$ cat src/rtl/gate_exerciser_pkg.sv
// Shared types and constants for the 2-input gate exerciser: FSM states,
// vector width and the truth tables of the common 2-input gates.
package gate_test_pkg;

  localparam int VEC_W = 2;

  // Truth tables indexed by {a,b}.
  localparam logic [3:0] TT_AND  = 4'b1000;
  localparam logic [3:0] TT_OR   = 4'b1110;
  localparam logic [3:0] TT_XOR  = 4'b0110;
  localparam logic [3:0] TT_NAND = 4'b0111;
  localparam logic [3:0] TT_NOR  = 4'b0001;

  typedef enum logic [2:0] {
    ST_IDLE,
    ST_DRIVE,
    ST_SETTLE,
    ST_SAMPLE,
    ST_DONE
  } state_e;

endpackage : gate_test_pkg

$ cat src/rtl/gate_exerciser_sync2.sv
// Two-flop synchroniser bringing the asynchronous gate output into clk.
module sync2 (
  input  logic clk,
  input  logic rst_n,
  input  logic d,
  output logic q
);

  logic meta_q;
  logic sync_q;

  // NOTE: sequential state uses non-blocking assignments so every flop
  // samples the pre-edge value of its neighbours; blocking here would
  // collapse the two stages into one.
  always_ff @(posedge clk or negedge rst_n) begin
    if (!rst_n) begin
      meta_q <= 1'b0;
      sync_q <= 1'b0;
    end else begin
      meta_q <= d;
      sync_q <= meta_q;
    end
  end

  assign q = sync_q;

endmodule : sync2

$ cat src/rtl/gate_exerciser.sv
// Sweeps {a,b} = 00..11 into a gate under test, waits SETTLE_CYCLES, samples the
// synchronised output and scores it against GATE_FN.
module gate_exerciser
  import gate_test_pkg::*;
#(
  parameter logic [3:0] GATE_FN       = TT_AND,
  parameter int         SETTLE_CYCLES = 4
) (
  input  logic             clk,
  input  logic             rst_n,
  input  logic             start,
  output logic             gate_a,
  output logic             gate_b,
  input  logic             gate_out,
  output logic             busy,
  output logic             done,
  output logic             pass,
  output logic [2:0]       err_count,
  output logic [VEC_W-1:0] fail_vec
);

  // The synchroniser needs two cycles plus one of margin before the sample.
  if (SETTLE_CYCLES < 3 || SETTLE_CYCLES > 255) begin : g_bad_settle
    $error("gate_exerciser: SETTLE_CYCLES must be in 3..255");
  end

  localparam logic [7:0] SETTLE_LAST = 8'(SETTLE_CYCLES - 1);

  logic gate_sync;

  sync2 u_sync (
    .clk   (clk),
    .rst_n (rst_n),
    .d     (gate_out),
    .q     (gate_sync)
  );

  state_e           state_q,  state_d;
  logic [VEC_W-1:0] vec_q,    vec_d;
  logic [7:0]       cnt_q,    cnt_d;
  logic             gate_a_q, gate_a_d;
  logic             gate_b_q, gate_b_d;
  logic             busy_q,   busy_d;
  logic             done_q,   done_d;
  logic             pass_q,   pass_d;
  logic [2:0]       err_q,    err_d;
  logic [VEC_W-1:0] fail_q,   fail_d;

  // Outputs are registered: entering DRIVE already presents the new vector,
  // entering DONE already presents done/pass/err_count together.
  always_comb begin
    // NOTE: every comb output gets a default first, so no path leaves a
    // variable unassigned and no latch is inferred. Blocking assignments
    // here let later lines (pass_d) see the updated err_d.
    state_d  = state_q;
    vec_d    = vec_q;
    cnt_d    = cnt_q;
    gate_a_d = gate_a_q;
    gate_b_d = gate_b_q;
    busy_d   = busy_q;
    done_d   = 1'b0;
    pass_d   = pass_q;
    err_d    = err_q;
    fail_d   = fail_q;

    unique case (state_q)
      ST_IDLE: begin
        if (start) begin
          state_d  = ST_DRIVE;
          vec_d    = '0;
          err_d    = '0;
          fail_d   = '0;
          pass_d   = 1'b0;
          busy_d   = 1'b1;
          gate_a_d = 1'b0;
          gate_b_d = 1'b0;
        end
      end

      ST_DRIVE: begin
        state_d = ST_SETTLE;
        cnt_d   = '0;
      end

      ST_SETTLE: begin
        if (cnt_q == SETTLE_LAST) begin
          state_d = ST_SAMPLE;
        end else begin
          cnt_d = cnt_q + 8'd1;
        end
      end

      ST_SAMPLE: begin
        if (gate_sync != GATE_FN[vec_q]) begin
          err_d = err_q + 3'd1;
          if (err_q == 3'd0) fail_d = vec_q;
        end
        if (vec_q == 2'd3) begin
          state_d = ST_DONE;
          busy_d  = 1'b0;
          done_d  = 1'b1;
          pass_d  = (err_d == 3'd0);
        end else begin
          state_d  = ST_DRIVE;
          vec_d    = vec_q + 2'd1;
          gate_a_d = vec_d[1];
          gate_b_d = vec_d[0];
        end
      end

      ST_DONE: state_d = ST_IDLE;

      default: state_d = ST_IDLE;
    endcase
  end

  // NOTE: only control flops live here, so all of them take the async
  // reset; a reset mid-sweep therefore aborts it with no done pulse.
  always_ff @(posedge clk or negedge rst_n) begin
    if (!rst_n) begin
      state_q  <= ST_IDLE;
      vec_q    <= '0;
      cnt_q    <= '0;
      gate_a_q <= 1'b0;
      gate_b_q <= 1'b0;
      busy_q   <= 1'b0;
      done_q   <= 1'b0;
      pass_q   <= 1'b0;
      err_q    <= '0;
      fail_q   <= '0;
    end else begin
      state_q  <= state_d;
      vec_q    <= vec_d;
      cnt_q    <= cnt_d;
      gate_a_q <= gate_a_d;
      gate_b_q <= gate_b_d;
      busy_q   <= busy_d;
      done_q   <= done_d;
      pass_q   <= pass_d;
      err_q    <= err_d;
      fail_q   <= fail_d;
    end
  end

  assign gate_a    = gate_a_q;
  assign gate_b    = gate_b_q;
  assign busy      = busy_q;
  assign done      = done_q;
  assign pass      = pass_q;
  assign err_count = err_q;
  assign fail_vec  = fail_q;

endmodule : gate_exerciser

$ cat config.mk
export PLATFORM = ihp-sg13g2
export DESIGN_NAME = gate_exerciser
export DESIGN_NICKNAME = d
export VERILOG_FILES = /design/src/rtl/gate_exerciser_pkg.sv /design/src/rtl/gate_exerciser_sync2.sv /design/src/rtl/gate_exerciser.sv
export SDC_FILE = /design/constraint.sdc
export NUM_CORES = 1
export LEC_CHECK = 0
export ABC_AREA = 0
export BUFFER_PORTS_ARGS = -buffer_cell sg13g2_buf_4
export CAP_MARGIN = 20
export CELL_PAD_IN_SITES_DETAIL_PLACEMENT = 0
export CELL_PAD_IN_SITES_GLOBAL_PLACEMENT = 1
export CORE_MARGIN = 18
export CORE_UTILIZATION = 48
export CTS_BUF_LIST = sg13g2_buf_2
export DETAILED_ROUTE_END_ITERATION = 8
export PLACE_DENSITY = 0.78
export SLEW_MARGIN = 15
export SYNTH_ARGS = -nofsm -noshare
export SYNTH_HDL_FRONTEND = slang
export SYNTH_SLANG_ARGS = --single-unit
$ cat constraint.sdc
create_clock -name clk -period 1.5 [get_ports clk]
set_clock_uncertainty 0.15 [all_clocks]
set_input_delay 0.225 -clock clk [delete_from_list [all_inputs] [get_ports clk]]
set_output_delay 0.225 -clock clk [all_outputs]
set_load 0.03 [all_outputs]
==> impl_metrics.env, run 1 <==
export IMPL_nWellTaps=0
export IMPL_dieWidth_um=103
export IMPL_cp_start_kind="register"
export IMPL_syn_area_per_cell_um2=17.6
export IMPL_cp_cell_sequence="nand3b_1 > or2_1 > nor4_2 > mux2_1"
export IMPL_final_nets=147
export IMPL_dp_cells=135
export IMPL_rows=17
export IMPL_coreArea_um2=4290
export IMPL_peakVddDrop_mv=6.12
export IMPL_clockBufferDepth=2
export IMPL_diodes=0
export IMPL_muxShareOfSynthArea=0.0419
export IMPL_path_clk_slew_ns=0.06
export IMPL_r2r_slack_ns=0.27
export IMPL_setup_viol=0
export IMPL_initial_core_util=0.505
export IMPL_wl_metal3_um=1530
export IMPL_cts_sinks=23
export IMPL_maxUsedRoutingLayer="Metal4"
export IMPL_drtAntennaViolNets=0
export IMPL_io_pins=14
export IMPL_die_area_um2=10600
export IMPL_gp_congestion=0.469
export IMPL_power_leakage_uw=0.131
export IMPL_wirelength_um=3250
export IMPL_synthesis_area_um2=2170
export IMPL_clk_latency_ns=0.20
export IMPL_synth_area_leader_cell="dfrbpq_1"
export IMPL_cts_inserted_buffers=5
export IMPL_rsz0062_at_grt="false"
export IMPL_post_route_period_util=0.819
export IMPL_grt_max_degree=9
export IMPL_hold_class="reg -> reg"
export IMPL_slew_headroom=0.882
export IMPL_root_buffer="buf_2"
export IMPL_yosys_area_share_simple=0.249
export IMPL_drc=0
export IMPL_synthFlopType="dfrbpq_1"
export IMPL_ys_types=29
export IMPL_cts_setup_buffers=0
export IMPL_synth_comb_area_leader="simple AND/OR/NAND/NOR gates"
export IMPL_vias=882
export IMPL_post_route_min_period_ns=1.23
export IMPL_wl_metal2_um=1700
export IMPL_crit_path_end_kind="register"
export IMPL_synth_warnings=1
export IMPL_wire_per_inst_um=22.9
export IMPL_required_ns=1.43
export IMPL_tns_ns=0
export IMPL_maxSlewViolCount=0
export IMPL_grt_pass1_vias=903
export IMPL_arrival_ns=1.16
export IMPL_fill_cells=234
export IMPL_dp_hpwl_um=2470
export IMPL_cts_resized_gates=0
export IMPL_hold_violations=0
export IMPL_wl_metal4_um=29
export IMPL_grt_pass1_wl_um=5220
export IMPL_firstDrtPassIters=3
export IMPL_synthCells=123
export IMPL_instances_no_fill=142
export IMPL_max_stage_delay_ns=0.28
export IMPL_io_buffers=13
export IMPL_seq_area_um2=1130
export IMPL_synthToLayoutAreaGrowth_pct=10.2
export IMPL_synth_compound_area_share=0.102
export IMPL_ys_seq_area_frac=0.520
export IMPL_grt_usage=0.0456
export IMPL_multi_input_area_um2=924
export IMPL_place_area_um2=2320
export IMPL_htreeDepth=2
export IMPL_viasPerCell=6.21
export IMPL_drv_fanout=0
export IMPL_final_cell_area_um2=2390
export IMPL_powerDensity_nw_per_um2=915
export IMPL_synth_top_area_share=0.520
export IMPL_yosys_top_cells_area="dfrbpq_1 52%, mux2_1 4.2%, nand3_1 3.8%"
export IMPL_cts_tree="built"
export IMPL_die_height_um=103
export IMPL_worst_pin_slew_ns=0.296
export IMPL_drt_iter0_markers=40
export IMPL_crit_path_max_fanout=8
export IMPL_crit_path_top_delay_cell="dfrbpq_1"
export IMPL_criticalPathCategory="reg -> reg"
export IMPL_synthXorXnorAreaFrac=0.0335
export IMPL_antenna_found_initial=0
export IMPL_max_cap_violations=0
export IMPL_syn_nets=127
export IMPL_synth_seq_cells=23
export IMPL_gr_total_overflow=0
export IMPL_status="finished, final reports clean"
export IMPL_fmax_mhz=814
export IMPL_drive_above_1_share=0.155
## per-layer routing
layer / global-route usage / vias to the layer above
Metal1: - / 483
Metal2: 0.115 / 397
Metal5: 0 / -
Metal4: 0 / 0
Metal3: 0.0727 / 2
## through the flow
stage                     total power [µW]  hold WS (ns)  worst slack (ns)  utilization
after detailed placement              2010        0.0424             0.262        0.541
after global routing                  2300        0.0641             0.163        0.557
final                                 2180        0.0568             0.272        0.557
after CTS                             2200        0.0605             0.260        0.557
after global placement                2000        0.0412             0.277        0.541
after floorplan                       1790        0.0336             0.292            -
## synth_stat cells, types with 4 or more instances
library cell / count
nand4_1: 4
dfrbpq_1: 23
nand3_1: 9
and2_1: 6
inv_1: 7
a21o_1: 4
nand2_1: 4
nor2b_1: 6
o21ai_1: 8
nor3_1: 4
nor2_1: 9
mux2_1: 5
a21oi_1: 4
## cell families (layout without fill, tap and decap cells)
family,after synthesis,after routing
XOR/XNOR,5,5
AO/OA/AOI/OAI,21,21
flip-flops,23,23
multiplexers,5,5
buffers and inverters,14,33
AND/OR/NAND/NOR,55,55
## path summary, 6_finish.rpt
path / end / cells past startpoint / from
hold / removal: u_sync.q$_DFF_PN0_ / 0 / u_sync.meta_q$_DFF_PN0_
hold reg to reg: u_sync.q$_DFF_PN0_ / 0 / u_sync.meta_q$_DFF_PN0_
max in group asynchronous: fail_vec[1]$_DFFE_PN0P_ / 2 / rst_n
setup reg to reg: fail_vec[0]$_DFFE_PN0P_ / 4 / state_q[1]$_DFFE_PN0P_
setup / recovery: fail_vec[0]$_DFFE_PN0P_ / 4 / state_q[1]$_DFFE_PN0P_
min in group asynchronous: gate_a$_DFFE_PN0P_ / 1 / rst_n
## state kept, by name (all words and copies together), names as in the netlist
signal and flops:
busy 1, cnt_q 8, done 1, err_count 3, fail_vec 2, gate_a 1
gate_b 1, pass 1, state_q 3, u_sync.meta_q 1, u_sync.q 1
## power by group
group,switching (µW),internal (µW),total (µW)
combinational,420,349,769
clock,122,68.6,190
sequential,142,1080,1220
total,683,1500,2180
## cell type report
cell class	count	share of cell area
inverters	8	0.0190
flip-flops and latches	23	0.472
repair buffers	19	0.101
clock buffers	5	0.0190
clock inverters	1	0.00228
multi-input cells	86	0.387
## worst max-delay path: cells and delay by family, from the launching register on
kind	cells	cell delay [ns]
multiplexers	1	0.19
flip-flops	1	0.28
AND/OR/NAND/NOR	3	0.49
## layout by cell type, fill, tap and decap left out, drive strengths merged, types with 2 or more instances in the layout
cell and instances:
and2 6, mux2 5, nor4 2, a21oi 4, a21o 4, nand2 4
or2 3, o21ai 8, a221oi 2, nor2b 6, nand4 4, buf 23
xnor2 3, nor3 4, xor2 2, nand3 9, nand3b 3, nand2b 2
nor2 9, dfrbpq 23, and4 2, inv 9, a22oi 3
## timing repair
| item | 4_1_cts | 5_1_grt |
|---|---|---|
| setup endpoints to repair | 0 | 0 |
| hold buffers | 1 | 0 |
| hold endpoints to repair | 1 | 0 |
Note: power is estimated with default switching activity, not from simulation.
==> inputs of run 2 (changes only) <==
- ABC_AREA: 0 -> 1
- CORE_UTILIZATION: 48 -> 42
- PLACE_DENSITY: 0.78 -> 0.75
- clock period: 1.5 -> 1.03 ns (I/O delays scaled with it)
==> impl_metrics.env, run 2 <==
export IMPL_synth_warnings=1
export IMPL_antenna_found_initial=0
export IMPL_synthesis_area_um2=2050
export IMPL_rows=18
export IMPL_finalPower_uw=3640
export IMPL_fin_ws_ns=-0.0484
export IMPL_tns_ns=-0.130
export IMPL_reg2reg_to="cnt_q[6]$_DFFE_PN0P_"
export IMPL_seqPwrFrac=0.476
export IMPL_htreeDepth=2
export IMPL_peakVddDrop_mv=15.6
export IMPL_power_switching_uw=1200
export IMPL_criticalPathCategory="reg -> reg"
export IMPL_setup_viol=7
export IMPL_clk_latency_ns=0.21
export IMPL_power_leakage_uw=0.136
export IMPL_cp_startpoint="cnt_q[0]$_DFFE_PN0P_"
export IMPL_status="complete, but fails checks"
export IMPL_dp_hpwl_um=2660
export IMPL_violations="setup timing"
export IMPL_wl_metal3_um=1500
export IMPL_cts_sinks=23
export IMPL_io_buffers=13
export IMPL_power_frac_comb=0.431
export IMPL_gr_total_overflow=0
export IMPL_cp_endpoint="cnt_q[6]$_DFFE_PN0P_"
export IMPL_root_buffer="buf_2"
export IMPL_grt_pass1_wl_um=6140
export IMPL_arrival_ns=1.01
export IMPL_dieWidth_um=106
export IMPL_fill_cells=264
export IMPL_drv_fanout=0
export IMPL_clockBufferDepth=2
export IMPL_grtUsagemetal2=0.140
export IMPL_wirelength_um=3740
export IMPL_drc=0
export IMPL_drt_iter0_markers=21
export IMPL_wl_metal4_um=77
export IMPL_gp_congestion=0.447
export IMPL_diodes=0
export IMPL_maxSlewViolCount=0
export IMPL_initial_core_util=0.433
export IMPL_synth_seq_cells=23
export IMPL_ys_types=18
export IMPL_grt_usage=0.0512
export IMPL_die_height_um=106
export IMPL_final_common_cell="buf_1"
export IMPL_io_pins=14
export IMPL_p_int_uw=2440
export IMPL_clkPwrFrac=0.093
export IMPL_drtAntennaViolNets=0
export IMPL_vias=1067
export IMPL_syn_nets=138
export IMPL_most_common_layout_cells="37 x buf_1, 18 x nand2_1, 14 x buf_4"
export IMPL_grtUsagemetal3=0.0732
export IMPL_hold_violations=0
export IMPL_final_cell_area_um2=2820
export IMPL_fmax_mhz=927
export IMPL_yosysMostFrequentCell="nand2_1"
export IMPL_regMostFlops="cnt_q"
export IMPL_drive_above_1_share=0.365
export IMPL_grt_util_metal4=0
export IMPL_grt_pass1_vias=1089
export IMPL_ys_seq_area_frac=0.549
export IMPL_path_clk_slew_ns=0.08
export IMPL_powerDensity_nw_per_um2=1290
export IMPL_yosys_top_cells_area="dfrbpq_1 55%, nand2_1 9.5%, nor2_1 6.0%"
export IMPL_place_area_um2=2420
export IMPL_post_route_period_util=1.05
export IMPL_viasPerCell=5.26
export IMPL_rr_worst_depth=7
export IMPL_pre_cts_ws_ns=-0.0463
export IMPL_coreArea_um2=4740
export IMPL_synth_area_leader_cell="dfrbpq_1"
export IMPL_nWellTaps=0
export IMPL_synth_common_cells="27 x nand2_1, 23 x dfrbpq_1, 17 x nor2_1"
export IMPL_worst_pin_slew_ns=0.181
export IMPL_switching_share=0.329
export IMPL_synthToLayoutAreaGrowth_pct=37.5
export IMPL_r2r_slack_ns=-0.05
export IMPL_post_route_min_period_ns=1.08
export IMPL_firstDrtPassIters=4
export IMPL_final_nets=206
export IMPL_required_ns=0.96
export IMPL_cts_tree="built"
export IMPL_synth_top_area_share=0.549
export IMPL_die_area_um2=11200
export IMPL_crit_path_end_kind="register"
export IMPL_synthCells=134
export IMPL_synthFlopType="dfrbpq_1"
export IMPL_grt_max_degree=9
export IMPL_wl_metal2_um=2170
export IMPL_syn_area_per_cell_um2=15.3
export IMPL_wire_per_inst_um=18.4
export IMPL_hold_path_startpoint="u_sync.meta_q$_DFF_PN0_"
export IMPL_hold_class="reg -> reg"
export IMPL_slew_headroom=0.928
export IMPL_crit_path_max_fanout=7
export IMPL_whs_path_depth=0
export IMPL_r2r_start="cnt_q[0]$_DFFE_PN0P_"
export IMPL_rsz0062_at_grt="true"
export IMPL_busiest_layer="Metal2"
export IMPL_cts_inserted_buffers=5
export IMPL_largest_reg_flops=8
export IMPL_max_cap_violations=0
export IMPL_cp_start_kind="register"
run 2: cell count changes after synthesis, moves of 6 or more:
cell,change
nor2_1,+8
and2_1,-6
nand2_1,+23
nor2_2,+6
inv_1,+6
run 2: logic make-up after synthesis:
group           after synthesis  share of synthesized area
compound gates               23                      0.111
flops                        23                      0.549
buf+inv                      17                     0.0504
simple gates                 69                      0.276
xor+xnor                      2                     0.0141
run 2: routing by layer:
layer	share of wire	vias up
Metal5	0	-
Metal4	0.021	0
Metal2	0.58	461
Metal1	-	588
Metal3	0.40	18
run 2: power groups by stage:
| stage | Combinational, µW | Clock, µW | Sequential (µW) |
|---|---|---|---|
| 2_1_floorplan | 604 | 0 | 1850 |
| 3_3_place_gp | 1210 | 0 | 1730 |
| 3_5_place_dp | 1220 | 0 | 1740 |
| 4_1_cts | 1370 | 348 | 1710 |
| 5_1_grt | 1740 | 380 | 1760 |
| 6_report | 1570 | 339 | 1730 |
run 2: how the worst min path moves through the flow:
stage | endpoint | slack, ns
2_1_floorplan | u_sync.q$_DFF_PN0_ | 0.03
3_3_place_gp | u_sync.q$_DFF_PN0_ | 0.03
3_5_place_dp | u_sync.q$_DFF_PN0_ | 0.03
4_1_cts | u_sync.q$_DFF_PN0_ | 0.05
5_1_grt | u_sync.q$_DFF_PN0_ | 0.06
6_report | u_sync.q$_DFF_PN0_ | 0.05
run 2: layout make-up:
cell class / instances / area, µm² / share of cell area
clock buffer: 7 / 63.5 / 0.0225
clock inverter: 1 / 5.44 / 0.00193
inverter: 17 / 111 / 0.0392
multi-input combinational: 94 / 896 / 0.318
sequential: 23 / 1150 / 0.406
timing repair buffer: 61 / 599 / 0.212
run 2: metrics by stage:
stage               hold WS [ns]   util  instances
finish                    0.0531  0.596        203
global route              0.0605  0.596        203
CTS                       0.0532  0.568        198
detailed placement        0.0342  0.511        170
global placement          0.0348  0.511        170
floorplan                 0.0336      -        134
run 2: timing repair:
item,CTS,global route
pin swaps,6,14
setup buffers,17,7
endpoints found under the hold margin,6,0
resized for setup,8,29
hold buffers,3,0
endpoints found under the setup margin,14,17
run 2: critical path: stages, from the launching register on:
cell and delay (ns):
dfrbpq_2 0.21, nand2_2 0.09, inv_2 0.05, nand2_2 0.05, nor2_2 0.06, a21oi_2 0.13, buf_8 0.11, o21ai_1 0.09
